$ cat config.mk
export PLATFORM = ihp-sg13g2
export DESIGN_NAME = add_result_buffer_flat
export DESIGN_NICKNAME = d
export VERILOG_FILES = /design/src/rtl/add_pkg.sv /design/src/rtl/add_result_buffer_if.sv /design/src/rtl/add_result_fifo.sv /design/src/rtl/add_result_buffer.sv /design/src/flat_wrapper.sv
export SDC_FILE = /design/constraint.sdc
export NUM_CORES = 1
export LEC_CHECK = 0
export BUFFER_PORTS_ARGS = -buffer_cell sg13g2_buf_4
export CAP_MARGIN = 40
export CORE_MARGIN = 20
export CORE_UTILIZATION = 49
export CTS_BUF_LIST = sg13g2_buf_2 sg13g2_buf_4 sg13g2_buf_8
export DETAILED_ROUTE_END_ITERATION = 10
export GPL_ROUTABILITY_DRIVEN = 0
export PLACE_DENSITY_LB_ADDON = 0.15
export SYNTH_ARGS = -nofsm -noshare
export SYNTH_HDL_FRONTEND = slang
export SYNTH_SLANG_ARGS = --single-unit
$ cat constraint.sdc
create_clock -name clk -period 3.3 [get_ports clk]
set_input_delay 0.165 -clock clk [delete_from_list [all_inputs] [get_ports clk]]
set_output_delay 0.165 -clock clk [all_outputs]
set_load 0.01 [all_outputs]
$ cat src/rtl/add_pkg.sv
// add_pkg: shared types and constants for the adder result buffer.
//   ADD_WIDTH      - adder data width
//   FLAG_*         - bit positions inside add_result_t.flags
//   add_result_t   - FIFO entry {sum, flags[3:0]}
//   add_flags()    - status flag derivation from a raw adder result
package add_pkg;

  localparam int ADD_WIDTH  = 32;
  localparam int FLAG_CARRY = 0;
  localparam int FLAG_ZERO  = 1;
  localparam int FLAG_NEG   = 2;
  localparam int FLAG_OVF   = 3;

  typedef struct packed {
    logic [ADD_WIDTH-1:0] sum;
    logic [3:0]           flags;
  } add_result_t;

  // Signed overflow: both operands share a sign and the sum's sign differs from it.
  function automatic logic [3:0] add_flags(input logic [ADD_WIDTH-1:0] sum,
                                           input logic c_out,
                                           input logic a_msb,
                                           input logic b_msb);
    logic [3:0] f;
    f             = 4'b0000;
    f[FLAG_CARRY] = c_out;
    f[FLAG_ZERO]  = (sum == {ADD_WIDTH{1'b0}});
    f[FLAG_NEG]   = sum[ADD_WIDTH-1];
    f[FLAG_OVF]   = (a_msb == b_msb) && (sum[ADD_WIDTH-1] != a_msb);
    return f;
  endfunction

endpackage

$ cat src/rtl/add_result_buffer_if.sv
// add_result_buffer_if: handshake bundle between the adder, the result
// buffer and the consuming stage.
//   in_valid/in_ready, sum_in, c_out_in, a_msb, b_msb   - upstream side
//   out_valid/out_ready, out_sum, out_carry, out_zero,
//   out_neg, out_ovf                                     - downstream side
// Modports: master = environment (adder + consumer), slave = the buffer.
interface add_result_buffer_if #(
  parameter int WIDTH = 32
);
  logic             in_valid;
  logic             in_ready;
  logic [WIDTH-1:0] sum_in;
  logic             c_out_in;
  logic             a_msb;
  logic             b_msb;
  logic             out_valid;
  logic             out_ready;
  logic [WIDTH-1:0] out_sum;
  logic             out_carry;
  logic             out_zero;
  logic             out_neg;
  logic             out_ovf;

  modport master (
    output in_valid, sum_in, c_out_in, a_msb, b_msb, out_ready,
    input  in_ready, out_valid, out_sum, out_carry, out_zero, out_neg, out_ovf
  );

  modport slave (
    input  in_valid, sum_in, c_out_in, a_msb, b_msb, out_ready,
    output in_ready, out_valid, out_sum, out_carry, out_zero, out_neg, out_ovf
  );
endinterface

$ cat src/rtl/add_result_fifo.sv
// add_result_fifo: DEPTH-entry synchronous FIFO of add_result_t.
//   clk, rst      - clock, async active-high reset
//   push_i/data_i - write side (ignored when full)
//   pop_i         - read side (ignored when empty)
//   data_o        - head entry (storage read, no bypass)
//   level_o       - occupancy, one bit wider than the pointers
module add_result_fifo
  import add_pkg::*;
#(
  parameter int DEPTH = 4
) (
  input  logic                   clk,
  input  logic                   rst,
  input  logic                   push_i,
  input  add_result_t            data_i,
  input  logic                   pop_i,
  output add_result_t            data_o,
  output logic [$clog2(DEPTH):0] level_o
);
  localparam int PW = $clog2(DEPTH);
  localparam int LW = PW + 1;

  add_result_t   mem_q [DEPTH];
  logic [PW-1:0] wr_ptr_q;
  logic [PW-1:0] rd_ptr_q;
  logic [LW-1:0] level_q;
  logic [LW-1:0] level_d;
  logic          push_s;
  logic          pop_s;

  // Guard against overrun/underrun even if the caller misbehaves.
  assign push_s = push_i && (level_q != LW'(DEPTH));
  assign pop_s  = pop_i && (level_q != {LW{1'b0}});

  // Occupancy next state.
  always_comb begin
    level_d = level_q;
    case ({push_s, pop_s})
      2'b10:   level_d = level_q + LW'(1);
      2'b01:   level_d = level_q - LW'(1);
      default: level_d = level_q;
    endcase
  end

  // Storage and pointers; DEPTH is a power of two so pointers wrap naturally.
  always_ff @(posedge clk or posedge rst) begin
    if (rst) begin
      wr_ptr_q <= {PW{1'b0}};
      rd_ptr_q <= {PW{1'b0}};
      level_q  <= {LW{1'b0}};
      for (int i = 0; i < DEPTH; i++) begin
        mem_q[i] <= '0;
      end
    end else begin
      level_q <= level_d;
      if (push_s) begin
        mem_q[wr_ptr_q] <= data_i;
        wr_ptr_q        <= wr_ptr_q + PW'(1);
      end
      if (pop_s) begin
        rd_ptr_q <= rd_ptr_q + PW'(1);
      end
    end
  end

  assign data_o  = mem_q[rd_ptr_q];
  assign level_o = level_q;
endmodule

$ cat src/rtl/add_result_buffer.sv
// add_result_buffer: captures adder results with derived status flags into a
// small FIFO and keeps a saturating carry-event counter.
//   clk, rst    - clock, async active-high reset
//   bus         - add_result_buffer_if.slave (in/out handshakes and data)
//   clr_cnt     - synchronous clear of carry_cnt (wins over increment)
//   carry_cnt   - saturating count of pushes with carry-out
//   level       - FIFO occupancy
// Optional (macro ADD_RESULT_STICKY_EN): clr_sticky input, sticky_ovf output,
// a sticky record of any pushed signed overflow (set wins over clear).
module add_result_buffer
  import add_pkg::*;
#(
  parameter int WIDTH = 32,
  parameter int DEPTH = 4,
  parameter int CNT_W = 16
) (
  input  logic                   clk,
  input  logic                   rst,
  add_result_buffer_if.slave     bus,
  input  logic                   clr_cnt,
  output logic [CNT_W-1:0]       carry_cnt,
`ifdef ADD_RESULT_STICKY_EN
  input  logic                   clr_sticky,
  output logic                   sticky_ovf,
`endif
  output logic [$clog2(DEPTH):0] level
);
  localparam int LW = $clog2(DEPTH) + 1;

  add_result_t   entry_s;
  add_result_t   head_s;
  logic [LW-1:0] level_s;
  logic          push_s;
  logic          pop_s;
  logic          valid_s;
  logic [CNT_W-1:0] carry_cnt_q;

  // in_ready comes from registered occupancy only, never from out_ready.
  assign bus.in_ready = (level_s != LW'(DEPTH));
  assign valid_s      = (level_s != {LW{1'b0}});
  assign push_s       = bus.in_valid && bus.in_ready;
  assign pop_s        = valid_s && bus.out_ready;

  assign entry_s.sum   = bus.sum_in;
  assign entry_s.flags = add_flags(bus.sum_in, bus.c_out_in, bus.a_msb, bus.b_msb);

  add_result_fifo #(.DEPTH(DEPTH)) u_fifo (
    .clk     (clk),
    .rst     (rst),
    .push_i  (push_s),
    .data_i  (entry_s),
    .pop_i   (pop_s),
    .data_o  (head_s),
    .level_o (level_s)
  );

  // Head presentation; data is zeroed while the FIFO is empty.
  always_comb begin
    bus.out_valid = valid_s;
    if (valid_s) begin
      bus.out_sum   = WIDTH'(head_s.sum);
      bus.out_carry = head_s.flags[FLAG_CARRY];
      bus.out_zero  = head_s.flags[FLAG_ZERO];
      bus.out_neg   = head_s.flags[FLAG_NEG];
      bus.out_ovf   = head_s.flags[FLAG_OVF];
    end else begin
      bus.out_sum   = {WIDTH{1'b0}};
      bus.out_carry = 1'b0;
      bus.out_zero  = 1'b0;
      bus.out_neg   = 1'b0;
      bus.out_ovf   = 1'b0;
    end
  end

  // Saturating carry-event counter; clear beats a concurrent increment.
  always_ff @(posedge clk or posedge rst) begin
    if (rst) begin
      carry_cnt_q <= {CNT_W{1'b0}};
    end else if (clr_cnt) begin
      carry_cnt_q <= {CNT_W{1'b0}};
    end else if (push_s && bus.c_out_in && (carry_cnt_q != {CNT_W{1'b1}})) begin
      carry_cnt_q <= carry_cnt_q + CNT_W'(1);
    end else begin
      carry_cnt_q <= carry_cnt_q;
    end
  end

  assign carry_cnt = carry_cnt_q;
  assign level     = level_s;

`ifdef ADD_RESULT_STICKY_EN
  logic sticky_ovf_q;

  // Sticky overflow record; a same-cycle set beats the clear.
  always_ff @(posedge clk or posedge rst) begin
    if (rst) begin
      sticky_ovf_q <= 1'b0;
    end else if (push_s && entry_s.flags[FLAG_OVF]) begin
      sticky_ovf_q <= 1'b1;
    end else if (clr_sticky) begin
      sticky_ovf_q <= 1'b0;
    end else begin
      sticky_ovf_q <= sticky_ovf_q;
    end
  end

  assign sticky_ovf = sticky_ovf_q;
`endif
endmodule

$ cat src/flat_wrapper.sv
// flat-port wrapper written by rule: the top's interface ports become plain ports
module add_result_buffer_flat import add_pkg::*;
#(
  parameter int WIDTH = 32,
  parameter int DEPTH = 4,
  parameter int CNT_W = 16
)
  (clk, rst, clr_cnt, carry_cnt, level, bus_in_valid, bus_sum_in, bus_c_out_in, bus_a_msb, bus_b_msb, bus_out_ready, bus_in_ready, bus_out_valid, bus_out_sum, bus_out_carry, bus_out_zero, bus_out_neg, bus_out_ovf);
  add_result_buffer_if #(.WIDTH(WIDTH)) bus_i ();
  input  logic clk;
  input  logic rst;
  input  logic clr_cnt;
  output logic [CNT_W-1:0] carry_cnt;
  output logic [$clog2(DEPTH):0] level;
  input wire logic [$bits(bus_i.in_valid)-1:0] bus_in_valid;
  input wire logic [$bits(bus_i.sum_in)-1:0] bus_sum_in;
  input wire logic [$bits(bus_i.c_out_in)-1:0] bus_c_out_in;
  input wire logic [$bits(bus_i.a_msb)-1:0] bus_a_msb;
  input wire logic [$bits(bus_i.b_msb)-1:0] bus_b_msb;
  input wire logic [$bits(bus_i.out_ready)-1:0] bus_out_ready;
  output wire logic [$bits(bus_i.in_ready)-1:0] bus_in_ready;
  output wire logic [$bits(bus_i.out_valid)-1:0] bus_out_valid;
  output wire logic [$bits(bus_i.out_sum)-1:0] bus_out_sum;
  output wire logic [$bits(bus_i.out_carry)-1:0] bus_out_carry;
  output wire logic [$bits(bus_i.out_zero)-1:0] bus_out_zero;
  output wire logic [$bits(bus_i.out_neg)-1:0] bus_out_neg;
  output wire logic [$bits(bus_i.out_ovf)-1:0] bus_out_ovf;
  assign bus_i.in_valid = bus_in_valid;
  assign bus_i.sum_in = bus_sum_in;
  assign bus_i.c_out_in = bus_c_out_in;
  assign bus_i.a_msb = bus_a_msb;
  assign bus_i.b_msb = bus_b_msb;
  assign bus_i.out_ready = bus_out_ready;
  assign bus_in_ready = bus_i.in_ready;
  assign bus_out_valid = bus_i.out_valid;
  assign bus_out_sum = bus_i.out_sum;
  assign bus_out_carry = bus_i.out_carry;
  assign bus_out_zero = bus_i.out_zero;
  assign bus_out_neg = bus_i.out_neg;
  assign bus_out_ovf = bus_i.out_ovf;
  add_result_buffer #(.WIDTH(WIDTH), .DEPTH(DEPTH), .CNT_W(CNT_W)) u_core (.clk(clk), .rst(rst), .bus(bus_i), .clr_cnt(clr_cnt), .carry_cnt(carry_cnt), .level(level));
endmodule
Word-level counts from Yosys, hierarchy flattened
Index checks and enable logic that the tools add are counted.
W data, S select, Z words.
{"block": "word_totals", "reg_bits": 167, "in_bits": 40, "elab_cells": 54}
{"block": "op_classes", "addsub": 5, "n_lt_le_gt_ge": 3, "n_eq_ne": 6, "muxes": 14, "n_bitwise": 2, "n_reduce_logical": 12}
{"op": "$bwmux W144", "n": 1}
{"op": "$mux W36", "n": 3}
{"op": "$bmux W36 S2", "n": 1}
{"op": "$demux W36 S2", "n": 1}
{"op": "$logic_not A32 Y1", "n": 1}
{"op": "$mux W16", "n": 2}
{"op": "$mux W32", "n": 1}
{"op": "$add A16 B1 Y16 const B", "n": 1}
{"op": "$ne A16 B16 Y1 const B", "n": 1}
{"op": "$logic_and A1 B1 Y1", "n": 8}
{"op": "$ge A3 B3 Y1 const B", "n": 2}
{"op": "$not A2 Y3", "n": 2}
{"op": "$pmux W3 S2", "n": 1}
{"op": "$add A2 B1 Y2 const B", "n": 2}
{"op": "$mux W1", "n": 4}
{"op": "$reduce_bool A2 Y1", "n": 2}
{"op": "$add A3 B1 Y3 const B", "n": 1}
{"op": "$lt A3 B1 Y1 const B", "n": 1}
{"op": "$ne A3 B3 Y1 const B", "n": 1}
{"op": "$reduce_bool A3 Y1", "n": 1}
{"op": "$sub A3 B1 Y3 const B", "n": 1}
{"op": "$eq A2 B1 Y1 const B", "n": 1}
{"op": "$eq A2 B2 Y1 const B", "n": 1}
{"op": "$eq A1 B1 Y1", "n": 1}
{"op": "$ne A1 B1 Y1", "n": 1}

Depth between registers and ports, before layout
Gate-level depths: netlist of the first run.
{"block": "depth", "word_depth": 6, "ltp_mapped": 8}

Hierarchy
A second synthesis of the first run with hierarchy kept.
{"block": "hier_totals", "hier_cells": 553, "hier_area_um2": 14718.4}
{"module": "add_result_fifo", "instances": 1, "cells_each": 396, "area_per_inst_um2": 12601.0}
{"module": "add_result_buffer", "instances": 1, "cells_each": 157, "area_per_inst_um2": 2117.4}

Least setup slack after synthesis of the first run
OpenSTA, ideal clock, no wires.
{"block": "synth_timing", "kind": "register to register", "start": "reg u_core.carry_cnt_q[2] (netlist: u_core.carry_cnt[2])", "end": "reg u_core.carry_cnt_q[9] (netlist: u_core.carry_cnt[9])", "arrival_time_ps": 971, "required_ps": 3162, "setup_slack_ps": 2191, "path_stages_with_launch": 8, "n_path_buf": 2, "synth_period_minus_slack_ps": 1109, "path_cell_list": "dfrbpq_1 and4_2 and2_1 buf_8 nand3_1 buf_4 or2_1 a221oi_1"}
{"block": "synth_via", "elab_chain_len": 3}
{"element": "start, declared", "line": "add_result_buffer.sv:36", "text": "logic [CNT_W-1:0] carry_cnt_q;"}
{"element": "start signal, assigned", "line": "add_result_buffer.sv:78", "text": "carry_cnt_q <= {CNT_W{1'b0}};"}
{"element": "start signal, assigned", "line": "add_result_buffer.sv:80", "text": "carry_cnt_q <= {CNT_W{1'b0}};"}
{"element": "start signal, assigned", "line": "add_result_buffer.sv:82", "text": "carry_cnt_q <= carry_cnt_q + CNT_W'(1);"}
{"element": "$add A16 B1 Y16 or $ne A16 B16 Y1 (tied branches)", "line": "add_result_buffer.sv:82, add_result_buffer.sv:81"}
{"element": "$mux W16 or $logic_and A1 B1 Y1 (tied branches)", "line": "add_result_buffer.sv:81", "text": "end else if (push_s && bus.c_out_in && (carry_cnt_q != {CNT_W{1'b1}})) begin"}
{"element": "$mux W16 or $reduce_bool A2 Y1 (tied branches)"}
Parallel ways exist; a longest one is shown, timed or not. The select of a mux whose other input is x is not followed.
A chain may end at the register's enable or synchronous reset.

Worst setup path in the final report of the first run
{"block": "layout_timing", "start": "reg u_core.u_fifo.rd_ptr_q[0]", "end": "out bus_out_sum[22]"}
{"block": "layout_via", "elab_chain_len": 5}
{"element": "start, declared", "line": "add_result_fifo.sv:25", "text": "logic [PW-1:0] rd_ptr_q;"}
{"element": "start signal, assigned", "line": "add_result_fifo.sv:49", "text": "rd_ptr_q <= {PW{1'b0}};"}
{"element": "start signal, assigned", "line": "add_result_fifo.sv:61", "text": "rd_ptr_q <= rd_ptr_q + PW'(1);"}
{"element": "$not A2 Y3 (not written as such)", "line": "add_result_fifo.sv:66", "text": "assign data_o = mem_q[rd_ptr_q];"}
{"element": "$bmux W36 S2", "line": "add_result_fifo.sv:66"}
{"element": "$mux W36 (not written as such) (2 in series)", "line": "add_result_fifo.sv:66"}
{"element": "$mux W32", "line": "add_result_buffer.sv:60", "text": "if (valid_s) begin"}
{"element": "end, declared", "line": "flat_wrapper.sv:23", "text": "output wire logic [$bits(bus_i.out_sum)-1:0] bus_out_sum;"}
Every way passes these cells. The select of a mux whose other input is x is not followed.

==> results of run 1 <==
==> stage by stage <==
stage	power, W	setup slack [ps]	utilization [%]
after floorplan	0.00600	154	-
after global placement	0.00679	1650	54.3
after detailed placement	0.00684	1630	54.3
after CTS	0.00853	1290	58.5
after global routing	0.00884	1210	58.5
final	0.00845	1320	58.5
==> routing by layer <==
layer / wire (microns) / vias up / global-route usage, %
Metal3: 11400 / 53 / 12.7
Metal1: - / 2483 / -
Metal5: 0 / - / 0
Metal2: 13500 / 2346 / 19.2
Metal4: 251 / 0 / 0
==> registers in the layout (all words and copies together) (netlist names) <==
register	count
u_core.u_fifo.mem_q	140
u_core.u_fifo.rd_ptr_q	2
u_core.carry_cnt	16
u_core.u_fifo.wr_ptr_q	2
u_core.u_fifo.level_o	3
==> what timing repair did <==
action	in CTS	in global routing
hold endpoints to repair	0	1
hold buffers	0	1
gates resized for setup	0	0
==> how the worst min path moves through the flow <==
stage | start | to | cells after the start
after CTS | clr_cnt | u_core.carry_cnt[1]$_DFFE_PP0P_ | 2
after global routing | bus_sum_in[13] | u_core.u_fifo.mem_q[125]$_DFFE_PP0P_ | 2
final | bus_sum_in[22] | u_core.u_fifo.mem_q[62]$_DFFE_PP0P_ | 2
after floorplan | u_core.u_fifo.mem_q[75]$_DFFE_PP0P_ | u_core.u_fifo.mem_q[75]$_DFFE_PP0P_ | 2
after detailed placement | u_core.u_fifo.mem_q[75]$_DFFE_PP0P_ | u_core.u_fifo.mem_q[75]$_DFFE_PP0P_ | 2
after global placement | u_core.u_fifo.mem_q[75]$_DFFE_PP0P_ | u_core.u_fifo.mem_q[75]$_DFFE_PP0P_ | 2
==> layout by cell type (no fill, tap or decap), types with 12 or more instances in the layout <==
cell,count
buf_4,96
nand2_1,14
buf_1,65
and2_1,38
a21oi_1,14
mux4_1,35
inv_1,12
mux2_1,136
dfrbpq_1,163
buf_8,49
nor2_1,14
==> power by group through the flow <==
stage / Sequential (W) / Clock (W) / Combinational (W)
2_1_floorplan: 0.00411 / 0 / 0.00189
3_3_place_gp: 0.00419 / 0 / 0.00260
3_5_place_dp: 0.00422 / 0 / 0.00262
4_1_cts: 0.00420 / 0.00169 / 0.00264
5_1_grt: 0.00426 / 0.00177 / 0.00280
6_report: 0.00419 / 0.00167 / 0.00260
==> kinds of logic (layout without fill, tap and decap cells) <==
logic type	after synthesis	count (layout)	share of synthesized area [%]
multiplexers	171	171	27.1
flip-flops	163	163	56.9
XOR/XNOR	8	8	0.827
AO/OA/AOI/OAI	31	31	2.22
buffers and inverters	49	223	4.91
AND/OR/NAND/NOR	119	119	8.09
==> cell type report <==
| type | count | area share [%] |
|---|---|---|
| Inverter | 9 | 0.298 |
| Clock inverter | 3 | 0.0992 |
| Clock buffer | 49 | 7.02 |
| Timing Repair Buffer | 162 | 11.4 |
| Sequential cell | 163 | 48.5 |
| Multi-Input combinational cell | 329 | 32.6 |
==> flow_metrics.env, run 1 <==
export IMPL_clk_latency_ps=310
export IMPL_die_area_sq_um=43800
export IMPL_register_area_sq_um=7990
export IMPL_n_fill_cell=1369
export IMPL_whs_ps=66.0
export IMPL_worstPathMaxFanout=8
export IMPL_htree_levels=5
export IMPL_synth_cells=541
export IMPL_vias=4882
export IMPL_hpwl_microns=18600
export IMPL_synth_top_area_share_pct=56.9
export IMPL_final_min_clock_period_ps=1980
export IMPL_worst_path_dominant_cell_family="buffers and inverters"
export IMPL_relSlewSlack_pct=82.7
export IMPL_p_leak_nw=865
export IMPL_ys_top_cells_by_count="dfrbpq_1, mux2_1, and2_1, mux4_1, buf_8"
export IMPL_insertedDiodeCount=0
export IMPL_crit_path_end_kind="primary output"
export IMPL_cap_viol_max_count=0
export IMPL_initial_core_util_pct=50.0
export IMPL_wl_per_cell_microns=35.2
export IMPL_port_buffers=96
export IMPL_cp_depth=5
export IMPL_ant_nets=0
export IMPL_routed_wl_microns=25200
export IMPL_cts_tree="done"
export IMPL_cts_root_buf="buf_8"
export IMPL_netlist_area_sq_um=14000
export IMPL_violations="max-fanout violations"
export IMPL_startpoint_type="flop"
export IMPL_yosysTopAreaCell="dfrbpq_1"
export IMPL_postCtsSetupRepairBufs=0
export IMPL_worstReg2RegStart="u_core.u_fifo.level_o[1]$_DFFE_PP0P_"
export IMPL_pwr_density_cell_nw_per_um2=514
export IMPL_internal_power_w=0.00662
export IMPL_die_w_microns=209
export IMPL_p_clk_share_pct=19.7
export IMPL_hold_class="in2reg"
export IMPL_rsz0062_at_grt="false"
export IMPL_fanout_violations=1
export IMPL_instances_no_fill=715
export IMPL_crit_slowest_cell="buf_1"
export IMPL_setup_viol=0
export IMPL_status="finished, violations left"
export IMPL_startpoint="u_core.u_fifo.rd_ptr_q[0]$_DFFE_PP0P_"
export IMPL_tightest_slew_ps=433
export IMPL_cp_endpoint="bus_out_sum[22]"
export IMPL_multiInputGateArea_sq_um=5370
export IMPL_die_h_microns=209
export IMPL_power_switching_w=0.00184
export IMPL_rows=44
export IMPL_yosysUniqueCellTypes=34
export IMPL_ys_seq_elements=163
export IMPL_synthTopCellsByArea="dfrbpq_1, mux2_1, mux4_1, buf_8, and2_1"
export IMPL_final_area_sq_um=16500
export IMPL_skew_ps=9.48
export IMPL_area_growth_syn_to_layout_pct=17.2
export IMPL_drc=0
export IMPL_finalHoldViolCount=0
export IMPL_r2r_cells=6
export IMPL_comb_power_share_pct=30.7
export IMPL_vdd_ir_drop_max_mv=5.11
export IMPL_vias_per_cell=6.83
export IMPL_clock_sinks=163
export IMPL_postPlaceCellArea_sq_um=15300
export IMPL_yosysMostFrequentCell="dfrbpq_1"
export IMPL_r2r_end="u_core.u_fifo.mem_q[45]$_DFFE_PP0P_"
export IMPL_grt_max_degree=17
export IMPL_final_setup_tns_ps=0
export IMPL_max_freq_mhz=506
export IMPL_synth_yosys_seq_area_share_pct=56.9
export IMPL_grt_pass1_vias=5555
export IMPL_fin_crit_sh_pct=59.9
export IMPL_crit_required_ps=3130
export IMPL_cp_common_cell="buf_1"
export IMPL_dp_cells=662
export IMPL_overflow=0
export IMPL_p_sw_share_pct=21.7
export IMPL_path_cells="buf_1, buf_1, mux4_1, and2_1, buf_4"
export IMPL_drive_gt1_share_pct=21.7
export IMPL_clock_path_buffers=3
export IMPL_avgSynthCellArea_sq_um=26.0
export IMPL_r2r_slack_ps=1660
export IMPL_syn_num_nets=581
export IMPL_ys_flop_type="dfrbpq_1"
export IMPL_clk_pin_slew_ps=30
export IMPL_drv_slew=0
export IMPL_cp_num_buf_inv=3
export IMPL_pwr_share_seq_pct=49.6
export IMPL_grt_total_usage_pct=7.80
export IMPL_antenna_found_initial=0
export IMPL_drt_iter0_drc=206
export IMPL_taps=0
export IMPL_arrival_ps=1810
export IMPL_synth_warnings=1
export IMPL_ios=97
export IMPL_crit_path_max_incr_delay_ps=430
export IMPL_drt_pre_antenna_iters=4
export IMPL_final_nets=754
export IMPL_core_sq_um=28100
export IMPL_path_class="reg2out"
export IMPL_grt_pass1_wl_microns=39600
export IMPL_cts_buffers=49
(Power assumes the default switching activity.)
==> run 2: changes to the inputs <==
==> constraint.sdc (replaced) <==
create_clock -name clk -period 1.65 [get_ports clk]
set_input_delay 0.0825 -clock clk [delete_from_list [all_inputs] [get_ports clk]]
set_output_delay 0.0825 -clock clk [all_outputs]
set_load 0.01 [all_outputs]
==> flow_metrics.env, run 2 (synthesis results as in run 1) <==
export IMPL_drt_iter0_drc=177
export IMPL_cts_tree="done"
export IMPL_worstReg2RegStart="u_core.u_fifo.level_o[1]$_DFFE_PP0P_"
export IMPL_rsz0062_at_grt="false"
export IMPL_dp_cells=669
export IMPL_layout_common_cells="dfrbpq_1, mux2_1, buf_4, buf_1, buf_8"
export IMPL_hold_depth=4
export IMPL_drive_gt1_share_pct=23.1
export IMPL_cts_root_buf="buf_8"
export IMPL_drt_pre_antenna_iters=4
export IMPL_hold_class="in2reg"
export IMPL_worst_path_dominant_cell_family="buffers and inverters"
export IMPL_fanout_violations=1
export IMPL_path_class="reg2out"
export IMPL_vdd_ir_drop_max_mv=25.6
export IMPL_taps=0
export IMPL_clk_latency_ps=300
export IMPL_drv_slew=0
export IMPL_postCtsSetupRepairBufs=0
export IMPL_crit_slowest_cell="mux4_1"
export IMPL_finalHoldViolCount=0
export IMPL_routed_wl_microns=25500
export IMPL_r2r_slack_ps=210
export IMPL_status="finished, violations left"
export IMPL_crit_path_max_incr_delay_ps=340
export IMPL_grt_total_usage_pct=7.95
export IMPL_clock_sinks=163
export IMPL_largest_register="u_core.u_fifo.mem_q"
export IMPL_final_area_sq_um=17100
export IMPL_final_setup_tns_ps=0
export IMPL_port_buffers=96
export IMPL_hpwl_microns=18500
export IMPL_htree_levels=5
export IMPL_insertedDiodeCount=0
export IMPL_startpoint_type="flop"
export IMPL_grt_pass1_wl_microns=40400
export IMPL_crit_required_ps=1570
export IMPL_arrival_ps=1440
export IMPL_fin_crit_sh_pct=92.0
export IMPL_relSlewSlack_pct=82.9
export IMPL_rows=44
export IMPL_max_freq_mhz=659
export IMPL_tightest_slew_ps=429
export IMPL_cap_viol_max_count=0
export IMPL_utilization_pct=61.0
export IMPL_grt_pass1_vias=5703
export IMPL_die_h_microns=209
export IMPL_clock_path_buffers=3
export IMPL_final_nets=795
export IMPL_worstPathMaxFanout=7
export IMPL_violations="max-fanout violations"
export IMPL_cp_depth=4
export IMPL_p_leak_nw=830
export IMPL_core_sq_um=28100
export IMPL_wl_per_cell_microns=33.7
export IMPL_startpoint="u_core.u_fifo.rd_ptr_q[0]$_DFFE_PP0P_"
export IMPL_antenna_found_initial=0
export IMPL_overflow=0
export IMPL_whs_endpoint="u_core.u_fifo.wr_ptr_q[0]$_DFFE_PP0P_"
export IMPL_postPlaceCellArea_sq_um=15400
export IMPL_min_from="bus_in_valid"
export IMPL_r2r_end="u_core.u_fifo.mem_q[70]$_DFFE_PP0P_"
export IMPL_r2r_cells=6
export IMPL_die_area_sq_um=43800
export IMPL_skew_ps=3.79
export IMPL_pwr_density_cell_nw_per_um2=994
export IMPL_initial_core_util_pct=50.0
export IMPL_instances_no_fill=756
export IMPL_drc=0
export IMPL_pre_cts_slack_ps=214
export IMPL_final_min_clock_period_ps=1520
export IMPL_area_growth_syn_to_layout_pct=22.0
export IMPL_ant_nets=0
export IMPL_setup_viol=0
export IMPL_clk_pin_slew_ps=30
export IMPL_cts_buffers=49
export IMPL_grt_max_degree=17
export IMPL_worst_slack_ps=132
export IMPL_layout_commonest_cell="dfrbpq_1"
export IMPL_n_fill_cell=1351
export IMPL_path_cells="buf_1, mux4_1, and2_1, buf_4"
export IMPL_die_w_microns=209
export IMPL_largest_reg_flops=140
export IMPL_vias_per_cell=6.55
export IMPL_ios=97
export IMPL_cp_num_buf_inv=2
export IMPL_vias=4949
export IMPL_crit_path_end_kind="primary output"
## run 2: cell count changes in the layout (fill, tap and decap cells not counted), sizes merged
cell | previous run | this run
dlygate4sd3 | 1 | 35
buf | 210 | 217
## run 2: repair_timing
item,in CTS,in global routing
hold buffers,35,0
hold endpoints to repair,139,0
resized for setup,0,3
setup endpoints to repair,0,11
## run 2: report_power, final
group          switching (W)  internal, W
Combinational        0.00189      0.00340
Clock                0.00118      0.00218
Sequential          0.000628      0.00775
## run 2: final cells by class
cell class	count	area, sq um	area share [%]
repair buffers	203	2550	14.9
clock inverters	3	16.3	0.0953
flip-flops and latches	163	7990	46.6
clock buffers	49	1160	6.75
multi-input cells	329	5370	31.3
inverters	9	54.4	0.318
## run 2: worst max-delay path by stage
stage                                                endpoint  slack, ps
final                                         bus_out_sum[23]        130
after global routing                           bus_out_sum[4]         50
after CTS                                     bus_out_sum[11]          1
after detailed placement  u_core.u_fifo.mem_q[53]$_DFFE_PP0P_        210
after global placement    u_core.u_fifo.mem_q[51]$_DFFE_PP0P_        280
after floorplan               u_core.carry_cnt[9]$_DFFE_PP0P_        540
## run 2: worst min-delay path: stages
cell and delay, ps:
buf_4 60, inv_1 60, a21oi_2 60, xnor2_1 60
## run 2: metal layers
layer	vias to the layer above	track usage (%)	routed length (microns)	part of all wire (%)
Metal1	2570	-	-	-
Metal2	2342	19.9	13800	54
Metal3	37	12.7	11500	45
Metal4	0	0	141	0.55
Metal5	-	0	0	0
## run 2: through the flow
| stage | hold slack, ps | total power [W] |
|---|---|---|
| 3_3_place_gp | 248 | 0.0136 |
| 3_5_place_dp | 252 | 0.0137 |
| 6_report | 62.8 | 0.0170 |
| 4_1_cts | 39.9 | 0.0172 |
| 2_1_floorplan | 205 | 0.0120 |
| 5_1_grt | 49.3 | 0.0178 |
==> run 3: changes to the inputs <==
--- a/config.mk
+++ b/config.mk
@@ -15,4 +15,5 @@
 export PLACE_DENSITY_LB_ADDON = 0.15
 export SYNTH_ARGS = -nofsm -noshare
 export SYNTH_HDL_FRONTEND = slang
+export SYNTH_HIERARCHICAL = 1
 export SYNTH_SLANG_ARGS = --single-unit
==> flow_metrics.env, run 3 <==
export IMPL_status="finished, violations left"
export IMPL_violations="max-fanout violations"
export IMPL_syn_num_nets=593
export IMPL_largest_register="u_core/u_fifo/mem_q"
export IMPL_drt_iter0_drc=191
export IMPL_n_fill_cell=1369
export IMPL_path_class="reg2out"
export IMPL_die_area_sq_um=45500
export IMPL_routed_wl_microns=26900
export IMPL_pre_cts_slack_ps=242
export IMPL_max_freq_mhz=659
export IMPL_clk_latency_ps=310
export IMPL_final_min_clock_period_ps=1520
export IMPL_postPlaceCellArea_sq_um=16000
export IMPL_pwr_density_cell_nw_per_um2=1000
export IMPL_startpoint_type="flop"
export IMPL_hold_class="in2reg"
export IMPL_ant_nets=0
export IMPL_cts_root_buf="buf_8"
export IMPL_crit_required_ps=1570
export IMPL_worstPathMaxFanout=8
export IMPL_dp_cells=691
export IMPL_yosysUniqueCellTypes=34
export IMPL_ys_flop_type="dfrbpq_1"
export IMPL_vias=5119
export IMPL_synth_yosys_seq_area_share_pct=55.6
export IMPL_synthTopCellsByArea="dfrbpq_1, mux2_1, mux4_1, buf_16, nor2b_1"
export IMPL_fin_crit_sh_pct=91.9
export IMPL_die_h_microns=213
export IMPL_largest_reg_flops=144
export IMPL_finalHoldViolCount=0
export IMPL_postCtsSetupRepairBufs=0
export IMPL_p_leak_nw=891
export IMPL_synth_warnings=5
export IMPL_core_sq_um=29400
export IMPL_drive_gt1_share_pct=22.9
export IMPL_worst_slack_ps=133
export IMPL_drt_pre_antenna_iters=4
export IMPL_ys_seq_elements=167
export IMPL_avgSynthCellArea_sq_um=26.6
export IMPL_rsz0062_at_grt="false"
export IMPL_synth_cells=553
export IMPL_tightest_slew_ps=360
export IMPL_relSlewSlack_pct=85.7
export IMPL_drv_slew=0
export IMPL_final_nets=815
export IMPL_antenna_found_initial=0
export IMPL_ios=97
export IMPL_ys_top_cells_by_count="dfrbpq_1, mux2_1, nor2b_1, mux4_1, nor2_1"
export IMPL_skew_ps=5.55
export IMPL_vdd_ir_drop_max_mv=8.50
export IMPL_fanout_violations=1
export IMPL_layout_commonest_cell="dfrbpq_1"
export IMPL_netlist_area_sq_um=14700
export IMPL_crit_slowest_cell="dfrbpq_1"
export IMPL_rows=45
export IMPL_initial_core_util_pct=50.1
export IMPL_final_area_sq_um=17700
export IMPL_grt_pass1_wl_microns=41900
export IMPL_area_growth_syn_to_layout_pct=20.4
export IMPL_grt_total_usage_pct=8.06
export IMPL_wl_per_cell_microns=34.4
export IMPL_crit_path_max_incr_delay_ps=360
export IMPL_crit_path_end_kind="primary output"
export IMPL_instances_no_fill=780
export IMPL_htree_levels=5
export IMPL_path_cells="buf_8, buf_2, mux4_1, nor2b_1, buf_4"
export IMPL_grt_max_degree=17
export IMPL_arrival_ps=1430
export IMPL_synth_top_area_share_pct=55.6
export IMPL_clk_pin_slew_ps=30
export IMPL_vias_per_cell=6.56
export IMPL_cap_viol_max_count=0
export IMPL_layout_common_cells="dfrbpq_1, mux2_1, buf_4, buf_8, buf_1"
export IMPL_drc=0
export IMPL_hpwl_microns=19800
export IMPL_die_w_microns=213
export IMPL_cts_buffers=49
export IMPL_insertedDiodeCount=0
export IMPL_cts_tree="done"
export IMPL_clock_sinks=167
export IMPL_final_setup_tns_ps=0
export IMPL_setup_viol=0
export IMPL_yosysTopAreaCell="dfrbpq_1"
export IMPL_port_buffers=96
export IMPL_taps=0
export IMPL_grt_pass1_vias=5838
export IMPL_overflow=0
export IMPL_yosysMostFrequentCell="dfrbpq_1"
export IMPL_clock_path_buffers=3
==> run 3: changes by cell type after synthesis, moves of 5 or more <==
cell     before  now
and2_1       38    5
and3_1        7    0
buf_16        0   13
buf_8        19    7
mux2_1      136  142
nand2_1      14    9
nor2b_1       1   40
==> run 3: final timing paths <==
| path | start | endpoint | slack (ps) | cells past startpoint |
|---|---|---|---|---|
| max | u_core/u_fifo/rd_ptr_q[0]$_DFFE_PP0P_ | bus_out_zero | 130 | 5 |
| max reg2reg | u_core/u_fifo/level_o[0]$_DFFE_PP0P_ | u_core/u_fifo/mem_q[139]$_DFFE_PP0P_ | 240 | 7 |
| min reg2reg | u_core/u_fifo/wr_ptr_q[1]$_DFFE_PP0P_ | u_core/u_fifo/wr_ptr_q[1]$_DFFE_PP0P_ | 310 | 1 |
| min in group asynchronous | rst | u_core/carry_cnt[3]$_DFFE_PP0P_ | 100 | 2 |
| max in group asynchronous | rst | u_core/u_fifo/mem_q[101]$_DFFE_PP0P_ | 970 | 5 |
| min | bus_out_ready | u_core/u_fifo/rd_ptr_q[0]$_DFFE_PP0P_ | 80 | 4 |
==> run 3: layout make-up <==
cell class              count  area, sq um  share of cell area [%]
clock inverters             7         38.1                   0.215
inverters                  10         56.2                   0.317
clock buffers              49         1160                    6.52
multi-input cells         339         5590                    31.5
repair buffers            208         2710                    15.3
flip-flops and latches    167         8180                    46.2
==> run 3: metrics by stage <==
| step | util (%) | power (W) | hold WS, ps |
|---|---|---|---|
| 2_1_floorplan | - | 0.0126 | 212 |
| 3_3_place_gp | 54.4 | 0.0143 | 221 |
| 3_5_place_dp | 54.4 | 0.0144 | 224 |
| 4_1_cts | 60.3 | 0.0179 | 62.6 |
| 5_1_grt | 60.3 | 0.0185 | 81.8 |
| 6_report | 60.3 | 0.0178 | 78.7 |
==> run 3: cell families (layout without fill, tap and decap cells) <==
logic type | after synthesis | after routing | synth area share (%)
mux | 182 | 182 | 27.4
flops | 167 | 167 | 55.6
simple gates | 130 | 130 | 8.44
buf+inv | 47 | 274 | 6.51
compound gates | 18 | 18 | 1.21
xor+xnor | 9 | 9 | 0.888
==> run 3: metal layers <==
layer	global-route usage, %	vias up	wire, microns
Metal1	-	2645	-
Metal2	19.6	2423	14300
Metal3	13.1	51	12200
Metal4	0.265	0	365
Metal5	0	-	0
==> run 3: power breakdown <==
part | switching (W) | internal, W | total [W]
combinational | 0.00198 | 0.00375 | 0.00573
clock | 0.00122 | 0.00218 | 0.00340
sequential | 0.000674 | 0.00795 | 0.00863
total | 0.00387 | 0.0139 | 0.0178
==> run 3: critical path, delay by kind of cell, from the launching register on <==
family,cells,cell delay (ps)
buf+inv,3,400
flops,1,360
mux,1,270
simple gates,1,90
==> run 3: repair_timing <==
action	4_1_cts	5_1_grt
hold buffers	33	0
gates resized for setup	1	2
endpoints found under the setup margin	11	25
hold endpoints to repair	124	0
